## src/rtl/gba_bus_arbiter_pkg.sv

```systemverilog
// Shared definitions for the GBA system bus: ownership states, access sizes, DMA count.
package gba_core_defines;

  typedef enum logic [1:0] {
    CPU_OWN   = 2'd0,
    HANDOFF_D = 2'd1,
    DMA_OWN   = 2'd2,
    HANDOFF_C = 2'd3
  } bus_owner_t;

  localparam logic [1:0] BUS_SIZE_BYTE = 2'd0;
  localparam logic [1:0] BUS_SIZE_HALF = 2'd1;
  localparam logic [1:0] BUS_SIZE_WORD = 2'd2;

  localparam int unsigned GBA_NUM_DMA = 4;

endpackage

```

## src/rtl/gba_bus_arbiter_prio_encoder.sv

```systemverilog
// Lowest-index-wins priority encoder with a "something outranks the owner" test.
module gba_prio_encoder #(
  parameter int unsigned N  = 4,
  parameter int unsigned IW = (N > 1) ? $clog2(N) : 1
) (
  input  logic [N-1:0]  req,
  input  logic [IW-1:0] owner,
  output logic          valid,
  output logic [IW-1:0] index,
  output logic          higher
);

  always_comb begin
    valid  = |req;
    index  = '0;
    higher = 1'b0;
    // Scan downwards so the lowest requesting index is the last one written.
    for (int unsigned i = N; i > 0; i--) begin
      if (req[IW'(i - 1)]) index = IW'(i - 1);
    end
    for (int unsigned i = 0; i < N; i++) begin
      if (req[IW'(i)] && (IW'(i) < owner)) higher = 1'b1;
    end
  end

endmodule

```

## src/rtl/gba_bus_arbiter.sv

```systemverilog
// System bus arbiter: CPU vs. fixed-priority DMA channels, with one-cycle handoffs.
module gba_bus_arbiter
  import gba_core_defines::*;
#(
  parameter int unsigned NUM_DMA = GBA_NUM_DMA,
  parameter int unsigned CNT_W   = 16
) (
  input  logic                      clock,
  input  logic                      reset,
  input  logic [31:0]               cpu_addr,
  input  logic [31:0]               cpu_wdata,
  input  logic [1:0]                cpu_size,
  input  logic                      cpu_write,
  input  logic                      cpu_preemptable,
  output logic                      cpu_pause,
  input  logic [NUM_DMA-1:0]        dma_req,
  input  logic [NUM_DMA-1:0]        dma_boundary,
  input  logic [NUM_DMA-1:0][31:0]  dma_addr,
  input  logic [NUM_DMA-1:0][31:0]  dma_wdata,
  input  logic [NUM_DMA-1:0][1:0]   dma_size,
  input  logic [NUM_DMA-1:0]        dma_write,
  output logic [NUM_DMA-1:0]        dma_gnt,
  output logic                      dma_active,
  output logic [31:0]               bus_addr,
  output logic [31:0]               bus_wdata,
  output logic [1:0]                bus_size,
  output logic                      bus_write,
  input  logic                      bus_pause,
  output logic [CNT_W-1:0]          owner_cycles
);

  localparam int unsigned IW = (NUM_DMA > 1) ? $clog2(NUM_DMA) : 1;

  bus_owner_t    state, state_nxt;
  logic [IW-1:0] owner, owner_nxt;
  logic [IW-1:0] win;
  logic          win_valid, higher, safe, cpu_hold;

  gba_prio_encoder #(.N(NUM_DMA), .IW(IW)) u_prio (
    .req    (dma_req),
    .owner  (owner),
    .valid  (win_valid),
    .index  (win),
    .higher (higher)
  );

  assign safe      = ~bus_pause;
  assign cpu_pause = bus_pause | cpu_hold;

  always_ff @(posedge clock) begin
    if (reset) begin
      state        <= CPU_OWN;
      owner        <= '0;
      owner_cycles <= '0;
    end else begin
      state <= state_nxt;
      owner <= owner_nxt;
      if (state_nxt != state)
        owner_cycles <= '0;
      else if (owner_cycles != '1)
        owner_cycles <= owner_cycles + CNT_W'(1);
    end
  end

  always_comb begin
    state_nxt  = state;
    owner_nxt  = owner;
    cpu_hold   = 1'b1;
    dma_gnt    = '0;
    dma_active = 1'b0;
    bus_addr   = cpu_addr;
    bus_wdata  = cpu_wdata;
    bus_size   = cpu_size;
    bus_write  = cpu_write;

    case (state)
      CPU_OWN: begin
        cpu_hold = 1'b0;
        if (win_valid && cpu_preemptable && safe) begin
          state_nxt = HANDOFF_D;
          owner_nxt = win;
        end
      end
      HANDOFF_D: begin
        bus_addr  = dma_addr[owner];
        bus_wdata = dma_wdata[owner];
        bus_size  = dma_size[owner];
        bus_write = 1'b0;
        state_nxt = DMA_OWN;
      end
      DMA_OWN: begin
        dma_gnt[owner] = 1'b1;
        dma_active     = 1'b1;
        bus_addr       = dma_addr[owner];
        bus_wdata      = dma_wdata[owner];
        bus_size       = dma_size[owner];
        bus_write      = dma_write[owner];
        // Owner dropping takes precedence; with req[owner] low, win_valid means another channel.
        if (!dma_req[owner] && safe) begin
          if (win_valid) begin
            state_nxt = HANDOFF_D;
            owner_nxt = win;
          end else begin
            state_nxt = HANDOFF_C;
          end
        end else if (higher && dma_boundary[owner] && safe) begin
          state_nxt = HANDOFF_D;
          owner_nxt = win;
        end
      end
      HANDOFF_C: begin
        bus_write = 1'b0;
        state_nxt = CPU_OWN;
      end
      default: state_nxt = CPU_OWN;
    endcase
  end

endmodule

```

## config.mk

```make
export PLATFORM = ihp-sg13g2
export DESIGN_NAME = gba_bus_arbiter
export DESIGN_NICKNAME = d
export VERILOG_FILES = /design/src/rtl/gba_bus_arbiter_pkg.sv /design/src/rtl/gba_bus_arbiter_prio_encoder.sv /design/src/rtl/gba_bus_arbiter.sv
export SDC_FILE = /design/constraint.sdc
export NUM_CORES = 1
export LEC_CHECK = 0
export BUFFER_PORTS_ARGS = -buffer_cell sg13g2_buf_1
export CORE_MARGIN = 30
export CORE_UTILIZATION = 41
export CTS_CLUSTER_SIZE = 7
export DETAILED_ROUTE_END_ITERATION = 10
export PLACE_DENSITY = 0.9
export SLEW_MARGIN = 20
export SYNTH_ARGS = -nofsm -noshare
export SYNTH_HDL_FRONTEND = slang
export SYNTH_SLANG_ARGS = --single-unit
```

## constraint.sdc

```tcl
create_clock -name clock -period 2.85 [get_ports clock]
set_input_delay 0.285 -clock clock [delete_from_list [all_inputs] [get_ports clock]]
set_output_delay 0.285 -clock clock [all_outputs]
set_load 0.01 [all_outputs]
```

## ihp-sg13g2_excerpts/config.mk

```make
# Excerpt of ihp-sg13g2/config.mk
# A value set with ?= is a default, which the design's own settings replace.
export DONT_USE_CELLS += \
sg13g2_lgcp_1 \
sg13g2_sighold \
sg13g2_slgcp_1 \
sg13g2_dfrbp_2
export IO_PLACER_V ?= Metal2
export IO_PLACER_H ?= Metal3
export MIN_ROUTING_LAYER    ?= Metal2
export MAX_ROUTING_LAYER    ?= Metal5
```

## ihp-sg13g2_excerpts/tech.lef

```lef
# Excerpt of ihp-sg13g2/lef/sg13g2_tech.lef
LAYER Metal1
  TYPE ROUTING ;
  DIRECTION HORIZONTAL ;
  PITCH 0.42 ;
  WIDTH 0.16 ;
END Metal1
LAYER Metal2
  TYPE ROUTING ;
  DIRECTION VERTICAL ;
  PITCH 0.48 ;
  WIDTH 0.20 ;
END Metal2
LAYER Metal3
  TYPE ROUTING ;
  DIRECTION HORIZONTAL ;
  PITCH 0.42 ;
  WIDTH 0.20 ;
END Metal3
LAYER Metal4
  TYPE ROUTING ;
  DIRECTION VERTICAL ;
  PITCH 0.48 ;
  WIDTH 0.20 ;
END Metal4
LAYER Metal5
  TYPE ROUTING ;
  DIRECTION HORIZONTAL ;
  PITCH 0.42 ;
  WIDTH 0.20 ;
END Metal5
# Excerpt of ihp-sg13g2/lef/sg13g2_stdcell.lef
SITE CoreSite
  CLASS CORE ;
  SIZE 0.48 BY 3.78 ;
END CoreSite
```

## ihp-sg13g2_excerpts/setRC.tcl

```tcl
# Excerpt of ihp-sg13g2/setRC.tcl
# kohm/um and pF/um, for estimates until the routed wires are extracted.
set_layer_rc -layer Metal2 -resistance 2.53519E-03 -capacitance 1.69121E-04
set_layer_rc -layer Metal3 -resistance 1.54329E-03 -capacitance 1.82832E-04
set_layer_rc -layer Metal4 -resistance 6.31424E-04 -capacitance 1.66454E-04
set_layer_rc -layer Metal5 -resistance 6.84051E-04 -capacitance 8.57431E-05
set_wire_rc -signal -resistance 2.07259E-03 -capacitance 1.73072E-04
set_wire_rc -clock -resistance 2.48603E-03 -capacitance 1.44812E-04
```

## ihp-sg13g2_excerpts/cells.lib

```liberty
/* Excerpt of the cell library that the flow read, with its values unchanged. Cells: for some kinds
   of gate, the type with the most instances after synthesis (run 1). Some cells of the worst setup
   path after synthesis (run 1) are included. Delay tables are given for some arcs of that path.
   Other cells, attributes and tables are omitted. */
/* ihp-sg13g2/lib/sg13g2_stdcell_typ_1p20V_25C.lib */
library (sg13g2_stdcell_typ_1p20V_25C) {
  delay_model : table_lookup;
  capacitive_load_unit (1,pf);
  leakage_power_unit : "1pW";
  time_unit : "1ns";
  voltage_unit : "1V";
  nom_temperature : 25;
  nom_voltage : 1.2;
  operating_conditions (sg13g2_stdcell_typ_1p20V_25C) {
    process : 1;
    temperature : 25;
    voltage : 1.2;
  }
  lu_table_template (TIMING_DELAY_7x7ds1) {
    variable_1 : input_net_transition;
    variable_2 : total_output_net_capacitance;
  }
  cell (sg13g2_buf_1) {
    area : 7.2576;
    cell_leakage_power : 110.317;
    pin (X) {
      direction : "output";
      function : "A";
      max_capacitance : 0.3;
    }
    pin (A) {
      direction : "input";
      capacitance : 0.00226339;
    }
  }
  cell (sg13g2_buf_4) {
    area : 14.5152;
    pin (X) {
      direction : "output";
      function : "A";
      max_capacitance : 1.2;
      timing () {
        related_pin : "A";
        timing_sense : positive_unate;
        timing_type : combinational;
        cell_rise (TIMING_DELAY_7x7ds1) {
          index_1 ("0.0186, 0.0966, 0.174, 0.3294, 0.6408, 1.263, 2.5074");
          index_2 ("0.001, 0.0936, 0.156, 0.2592, 0.432, 0.72, 1.2");
          values ( \
            "0.0708627, 0.146472, 0.190494, 0.262318, 0.382614, 0.582578, 0.915767", \
            "0.112562, 0.189354, 0.233147, 0.305124, 0.425221, 0.625319, 0.958699", \
            "0.142069, 0.221334, 0.264958, 0.336668, 0.456993, 0.657009, 0.989728", \
            "0.186016, 0.270647, 0.313167, 0.384914, 0.504516, 0.704125, 1.03711", \
            "0.250398, 0.343617, 0.387176, 0.458528, 0.576566, 0.774763, 1.10751", \
            "0.343592, 0.452729, 0.497676, 0.567669, 0.685707, 0.882699, 1.21466", \
            "0.476174, 0.609273, 0.659483, 0.731131, 0.84833, 1.04444, 1.3752" \
          );
        }
      }
    }
    pin (A) {
      direction : "input";
      capacitance : 0.00370215;
    }
  }
  cell (sg13g2_dfrbpq_1) {
    area : 48.9888;
    cell_leakage_power : 510.516;
    pin (Q) {
      direction : "output";
      function : "IQ";
      max_capacitance : 0.3;
    }
    pin (CLK) {
      direction : "input";
      capacitance : 0.00276968;
    }
    pin (D) {
      direction : "input";
      capacitance : 0.00141962;
    }
    pin (RESET_B) {
      direction : "input";
      capacitance : 0.00508666;
    }
    ff (IQ,IQN) {
      clear : "RESET_B'";
      clocked_on : "CLK";
      next_state : "D";
    }
  }
  cell (sg13g2_mux2_1) {
    area : 18.144;
    cell_leakage_power : 246.339;
    pin (X) {
      direction : "output";
      function : "(!S*A0)+(S*A1)";
      max_capacitance : 0.3;
      timing () {
        related_pin : "A1";
        timing_sense : positive_unate;
        timing_type : combinational;
        cell_fall (TIMING_DELAY_7x7ds1) {
          index_1 ("0.0186, 0.0966, 0.174, 0.3294, 0.6408, 1.263, 2.5074");
          index_2 ("0.001, 0.0234, 0.039, 0.0648, 0.108, 0.18, 0.3");
          values ( \
            "0.0969935, 0.171768, 0.209285, 0.267736, 0.364094, 0.52397, 0.790293", \
            "0.128675, 0.204437, 0.242149, 0.300674, 0.397011, 0.557194, 0.823168", \
            "0.152699, 0.230586, 0.268573, 0.327502, 0.423945, 0.58401, 0.850178", \
            "0.188545, 0.271794, 0.310339, 0.370033, 0.467021, 0.627078, 0.893433", \
            "0.239042, 0.332715, 0.372456, 0.432614, 0.529993, 0.690466, 0.957403", \
            "0.306832, 0.41617, 0.459313, 0.521213, 0.618894, 0.779639, 1.04617", \
            "0.400154, 0.532625, 0.581955, 0.649399, 0.748703, 0.910653, 1.17651" \
          );
        }
      }
    }
    pin (A0) {
      direction : "input";
      capacitance : 0.00278055;
    }
    pin (A1) {
      direction : "input";
      capacitance : 0.00288461;
    }
    pin (S) {
      direction : "input";
      capacitance : 0.00505031;
    }
  }
}
```

## The excerpt's cells in the synthesized netlist (run 1)

Instances and area:

| cell type | count | area of all instances (um^2) |
|---|---|---|
| mux2_1 | 69 | 1,251.9 |
| dfrbpq_1 | 20 | 979.8 |
| buf_1 | 18 | 130.6 |
| buf_4 | 1 | 14.5 |
| types not in the excerpt (24) | 192 | 3,706.8 |
| total | 300 | 6,083.6 |

## Cell delays on the worst setup path before layout (run 1)

Ideal clock, no wire load.

- Path type: reg-to-output
- Launch clock arrival: 0.0000 ns

Arc by arc:

| cell type | arc | transitions | input transition (ns) | fanout | load capacitance (pF) | arc delay (ns) |
|---|---|---|---|---|---|---|
| dfrbpq_1 | CLK->Q | rise->rise | 0.0000 | 1 | 0.0039 | 0.1557 |
| buf_4 | A->X | rise->rise | 0.0281 | 9 | 0.0227 | 0.0937 |
| buf_2 | A->X | rise->rise | 0.0401 | 10 | 0.0911 | 0.1989 |
| buf_2 | A->X | rise->rise | 0.1937 | 10 | 0.0847 | 0.2484 |
| mux4_1 | S0->X | rise->fall | 0.1814 | 1 | 0.0028 | 0.2681 |
| mux2_1 | A1->X | fall->fall | 0.0400 | 1 | 0.0100 | 0.1358 |

- Data arrival time: 1.1006 ns
- Data required time: 2.5650 ns
- Path slack: 1.4644 ns

==> flow_metrics.env, run 1 <==
export IMPL_grt_busiest_layer="Metal2"
export IMPL_place_area_um2=9390
export IMPL_grtUsageTotal_pct=14.0
export IMPL_hold_path_end="state[1]$_SDFF_PP0_"
export IMPL_ys_warn_count=1
export IMPL_crit_path_max_fanout=8
export IMPL_fp_coreArea_um2=14700
export IMPL_drt_iter0_drc=407
export IMPL_synth_top_area_cell="mux4_1"
export IMPL_drv_fanout=0
export IMPL_r2r_slack_ps=1460
export IMPL_cap_violations=0
export IMPL_grt_pass1_vias=4628
export IMPL_wl_metal4_mm=2.39
export IMPL_dieArea_um2=33100
export IMPL_gp_congestion=0.772
export IMPL_metal2_length_mm=16.9
export IMPL_io_pins=436
export IMPL_cpPeakStageDelay_ps=270
export IMPL_clkSinkCount=20
export IMPL_num_rows=32
export IMPL_cts_buffers_inserted=5
export IMPL_post_cts_setup_buffers=0
export IMPL_remaining_drc_errors=0
export IMPL_yosysSeqAreaShare_pct=16.1
export IMPL_hpwl_mm=33.9
export IMPL_yosysMostFrequentCell="mux2_1"
export IMPL_ys_types=28
export IMPL_slew_headroom_pct=84.7
export IMPL_power_density_nw_per_um2=107
export IMPL_grt_max_degree=9
export IMPL_vias=4727
export IMPL_swShare_pct=28.1
export IMPL_worst_path_most_repeated_cell="buf_1"
export IMPL_wirelength_mm=36.1
export IMPL_rr_startpoint="owner_cycles[7]$_SDFFE_PP0P_"
export IMPL_min_from="reset"
export IMPL_clockBufferDepth=2
export IMPL_viasPerCell=6.18
export IMPL_antenna_left=0
export IMPL_dr_pass1_iters=5
export IMPL_fp_dieH_um=182
export IMPL_ys_top_cells_by_area="mux4_1, mux2_1, dfrbpq_1"
export IMPL_hold_depth=2
export IMPL_taps=0
export IMPL_end_kind="output port"
export IMPL_clk_latency_ps=190
export IMPL_cts_reportedPaths_clkPinSlew_ps=40
export IMPL_die_width_um=182
export IMPL_synthesis_area_um2=6080
export IMPL_p_switching_mw=0.284
export IMPL_power_frac_clock_pct=12.3
export IMPL_antenna_found_initial=0
export IMPL_period_needed_ps=2000
export IMPL_fin_crit_sh_pct=70.0
export IMPL_grt_pass1_wl_mm=47.9
export IMPL_leakagePower_nw=382
export IMPL_vdd_ir_drop_max_uv=2730
export IMPL_hold_viol_final=0
export IMPL_start_util_pct=41.4
export IMPL_final_max_slew_viol_count=0
export IMPL_cts_hold_buf=0
export IMPL_cts_tree="built"
export IMPL_power_frac_seq_pct=38.7
export IMPL_yosysTopAreaCellShare_pct=42.0
export IMPL_grt_util_metal3_pct=22.1
export IMPL_slowest_stage="buf_1"
export IMPL_synthFlopType="dfrbpq_1"
export IMPL_drive_gt1_share_pct=1.57
export IMPL_worstPathArrival_ps=1710
export IMPL_cp_data_required_time_ps=2570
export IMPL_fin_skew_ps=3.15
export IMPL_p_int_mw=0.727
export IMPL_wl_per_cell_um=47.2
export IMPL_final_cell_area_um2=9460
export IMPL_start_kind="flip-flop"
export IMPL_setup_viol=0
export IMPL_synth_cells=300
export IMPL_fin_nets=1114
export IMPL_rsz0062_at_grt="false"
export IMPL_ys_ff_latch=20
export IMPL_cts_root_buffer="buf_4"
export IMPL_diodes=0
export IMPL_critPathKind="flip-flop to output port"
export IMPL_yosys_top_cells_count="mux2_1, mux4_1, dfrbpq_1, buf_1"
export IMPL_ctsResizeCount=0
export IMPL_comb_power_share_pct=48.9
export IMPL_max_freq_mhz=501
export IMPL_status="finished clean"
export IMPL_syn_to_final_growth_pct=55.5
export IMPL_postSynthAreaPerCell_um2=20.3
export IMPL_r2r_end="owner_cycles[14]$_SDFFE_PP0P_"
export IMPL_dr_wl_metal3_mm=16.3
export IMPL_cts_htree_levels=2
export IMPL_tns_ps=0
export IMPL_holdCritPathClass="input port to flip-flop"
export IMPL_port_buffers=434
export IMPL_worstPathCellList="nand2b_1 -> nand2_1 -> buf_1 -> buf_1 -> mux2_1 -> buf_1"
export IMPL_grt_use_metal2_pct=32.7
export IMPL_reg2reg_depth=5
export IMPL_grt_ovfl_total=0
export IMPL_use_metal4_pct=1.66
export IMPL_worstMarginPinSlew_ps=385
-- how the worst max path moves through the flow --
| stage | cells after the start | slack (ps) | to | from |
|---|---|---|---|---|
| after floorplan | 5 | 1460 | bus_addr[23] | owner[0]$_SDFFE_PP0P_ |
| after global placement | 6 | 1060 | bus_addr[31] | state[1]$_SDFF_PP0_ |
| after detailed placement | 6 | 1030 | bus_addr[31] | state[1]$_SDFF_PP0_ |
| after CTS | 6 | 820 | bus_addr[31] | state[1]$_SDFF_PP0_ |
| after global routing | 6 | 670 | bus_addr[31] | state[1]$_SDFF_PP0_ |
| final | 6 | 850 | bus_addr[31] | state[1]$_SDFF_PP0_ |
-- area by class of cell --
cell class,instances,area (um2)
fill,738,5230
sequential,20,980
multi-input combinational,239,4780
timing repair buffer,472,3430
tie,20,145
inverter,9,49.0
clock buffer,5,72.6
-- state kept, by name, indices dropped and copies added, names as in the netlist --
name / flops
owner: 2
owner_cycles: 16
state: 2
-- layer usage --
layer / share of wire, % / vias to the layer above
Metal1: - / 2211
Metal2: 47 / 2210
Metal3: 45 / 286
Metal4: 6.6 / 20
Metal5: 1.4 / -
-- worst max-delay path, delay by kind of cell (launching register included) --
family	cells	cell delay, ps
multiplexers	1	210
buffers and inverters	3	640
AND/OR/NAND/NOR	2	420
flip-flops	1	250
-- per-stage QoR --
step	setup slack (ps)	total power [mW]	hold WS, ps	cells	util (%)
2_1_floorplan	1460	0.666	311	319	-
3_3_place_gp	1060	0.867	314	760	63.9
3_5_place_dp	1030	0.889	321	760	63.9
4_1_cts	822	1.01	293	765	64.4
5_1_grt	671	1.06	298	765	64.4
6_report	855	1.01	297	765	64.4
-- placed cells by master, fill, tap and decap left out, drive strengths merged, types with 6 or more instances in the layout --
cell,count
buf,477
mux2,69
mux4,67
dfrbpq,20
tiehi,20
nor3,16
nor2,15
a21oi,14
nand2,10
inv,9
o21ai,9
nand3,7
nand4,6
-- power groups by stage --
stage / clock network, mW / logic, mW / registers (mW)
3_3_place_gp: 0 / 0.470 / 0.396
6_report: 0.125 / 0.495 / 0.392
2_1_floorplan: 0 / 0.272 / 0.394
4_1_cts: 0.127 / 0.493 / 0.392
5_1_grt: 0.138 / 0.527 / 0.393
3_5_place_dp: 0 / 0.492 / 0.396
-- kinds of logic (layout without fill, tap and decap cells) --
| kind of cell | after synthesis | after routing | synth area share (%) |
|---|---|---|---|
| XOR/XNOR | 3 | 3 | 0.716 |
| AND/OR/NAND/NOR | 75 | 75 | 11.5 |
| flip-flops | 20 | 20 | 16.1 |
| buffers and inverters | 40 | 486 | 5.22 |
| other | 1 | 20 | 0.119 |
| multiplexers | 136 | 136 | 62.5 |
| AO/OA/AOI/OAI | 25 | 25 | 3.82 |
Power figures use the tool's default switching activity.
==> run 2, diff against run 1 <==
CORE_UTILIZATION = 38   (was 41)
PLACE_DENSITY = 0.84   (was 0.9)
clock period = 1.9 ns   (was 2.85 ns; I/O delays follow)
==> flow_metrics.env, run 2 (synthesized netlist as in run 1, its figures left out) <==
export IMPL_status="finished clean"
export IMPL_port_buffers=434
export IMPL_remaining_drc_errors=0
export IMPL_antenna_left=0
export IMPL_grt_max_degree=9
export IMPL_final_max_slew_viol_count=0
export IMPL_wl_per_cell_um=45.4
export IMPL_hpwl_mm=32.9
export IMPL_num_rows=33
export IMPL_period_needed_ps=1650
export IMPL_power_density_nw_per_um2=159
export IMPL_holdCritPathClass="input port to flip-flop"
export IMPL_leakagePower_nw=433
export IMPL_multi_input_area_um2=4780
export IMPL_tns_ps=0
export IMPL_dr_pass1_iters=4
export IMPL_diodes=0
export IMPL_die_width_um=187
export IMPL_drt_iter0_drc=394
export IMPL_slew_headroom_pct=84.3
export IMPL_layout_commonest_cell="buf_1"
export IMPL_critPathKind="flip-flop to output port"
export IMPL_antenna_found_initial=0
export IMPL_vdd_ir_drop_max_uv=1290
export IMPL_use_metal4_pct=1.19
export IMPL_slowest_stage="mux4_1"
export IMPL_io_pins=436
export IMPL_syn_to_final_growth_pct=56.8
export IMPL_min_from="reset"
export IMPL_grt_ovfl_total=0
export IMPL_hold_depth=2
export IMPL_end_kind="output port"
export IMPL_grt_busiest_layer="Metal2"
export IMPL_top_register="owner_cycles"
export IMPL_grt_use_metal2_pct=32.0
export IMPL_worstMarginPinSlew_ps=394
export IMPL_cpPeakStageDelay_ps=350
export IMPL_drive_gt1_share_pct=2.07
export IMPL_fin_skew_ps=1.41
export IMPL_regArea_um2=980
export IMPL_gp_congestion=0.741
export IMPL_clk_latency_ps=180
export IMPL_cts_reportedPaths_clkPinSlew_ps=40
export IMPL_cts_root_buffer="buf_4"
export IMPL_worst_path_most_repeated_cell="buf_1"
export IMPL_metal2_length_mm=17.4
export IMPL_largest_reg_flops=16
export IMPL_rr_startpoint="owner[0]$_SDFFE_PP0P_"
export IMPL_ctsResizeCount=0
export IMPL_cts_tree="built"
export IMPL_post_cts_setup_buffers=0
export IMPL_cts_htree_levels=2
export IMPL_fp_dieH_um=187
export IMPL_clockBufferDepth=2
export IMPL_fin_crit_sh_pct=86.6
export IMPL_hold_viol_final=0
export IMPL_cts_hold_buf=0
export IMPL_max_freq_mhz=608
export IMPL_cts_buffers_inserted=5
export IMPL_wl_metal4_mm=1.74
export IMPL_whs_ps=221
export IMPL_grt_pass1_vias=4557
export IMPL_grtUsageTotal_pct=12.9
export IMPL_rsz0062_at_grt="false"
export IMPL_dr_wl_metal3_mm=15.5
export IMPL_cap_violations=0
export IMPL_fp_coreArea_um2=15700
export IMPL_crit_start="owner[0]$_SDFFE_PP0P_"
export IMPL_viasPerCell=5.90
export IMPL_grt_util_metal3_pct=19.1
export IMPL_cp_data_required_time_ps=1710
export IMPL_dieArea_um2=34800
export IMPL_reg_top3="owner_cycles (16), owner (2), state (2)"
export IMPL_worstPathCellList="buf_2 -> buf_1 -> mux4_1 -> mux2_1 -> buf_1"
export IMPL_n_fill_cell=860
export IMPL_drv_fanout=0
export IMPL_clkSinkCount=20
export IMPL_reg2reg_depth=7
export IMPL_start_util_pct=38.6
export IMPL_setup_viol=0
export IMPL_start_kind="flip-flop"
export IMPL_worstPathArrival_ps=1460
export IMPL_vias=4556
export IMPL_layout_common_cells="buf_1, mux2_1, mux4_1"
export IMPL_wirelength_mm=35.1
export IMPL_taps=0
export IMPL_crit_path_max_fanout=8
export IMPL_grt_pass1_wl_mm=45.4
export IMPL_fin_nets=1121
run 2: changes by cell type in the layout (fill, tap and decap cells not counted), sizes merged:
cell / delta
buf: +7
run 2: layer usage:
metal	up-vias	part of all wire, %
Metal1	2224	-
Metal2	2123	50
Metal3	191	44
Metal4	18	5.0
Metal5	-	1.3
run 2: worst max-delay path: cells and delay by family, from the launching register on:
| family | cells | cell delay, ps |
|---|---|---|
| buffers and inverters | 3 | 570 |
| DFF | 1 | 210 |
| muxes | 2 | 490 |
run 2: stage by stage:
stage	instances	power (mW)	setup slack (ps)	utilization [%]	cell area, um2
floorplan	319	0.999	609	-	6220
global placement	767	1.31	485	60.1	9470
detailed placement	767	1.33	443	60.1	9470
CTS	772	1.52	228	60.6	9540
global route	772	1.59	161	60.6	9540
finish	772	1.51	254	60.6	9540
run 2: power breakdown:
| group | total (mW) | switching [mW] | internal [mW] |
|---|---|---|---|
| clock | 0.184 | 0.0871 | 0.0966 |
| combinational | 0.741 | 0.319 | 0.422 |
| sequential | 0.587 | 0.00778 | 0.579 |
| total | 1.51 | 0.414 | 1.10 |
run 2: final timing paths:
path | end | slack (ps)
worst min-delay path | state[1]$_SDFF_PP0_ | 220
worst max register to register | owner_cycles[4]$_SDFFE_PP0P_ | 560
worst max-delay path | bus_size[1] | 250
worst min register to register | owner_cycles[15]$_SDFFE_PP0P_ | 320
run 2: final cells by class:
type / count / area share [%]
flip-flops and latches: 20 / 10.3
multi-input cells: 239 / 50.1
tie cells: 20 / 1.52
inverters: 9 / 0.514
clock buffers: 5 / 0.761
repair buffers: 479 / 36.8
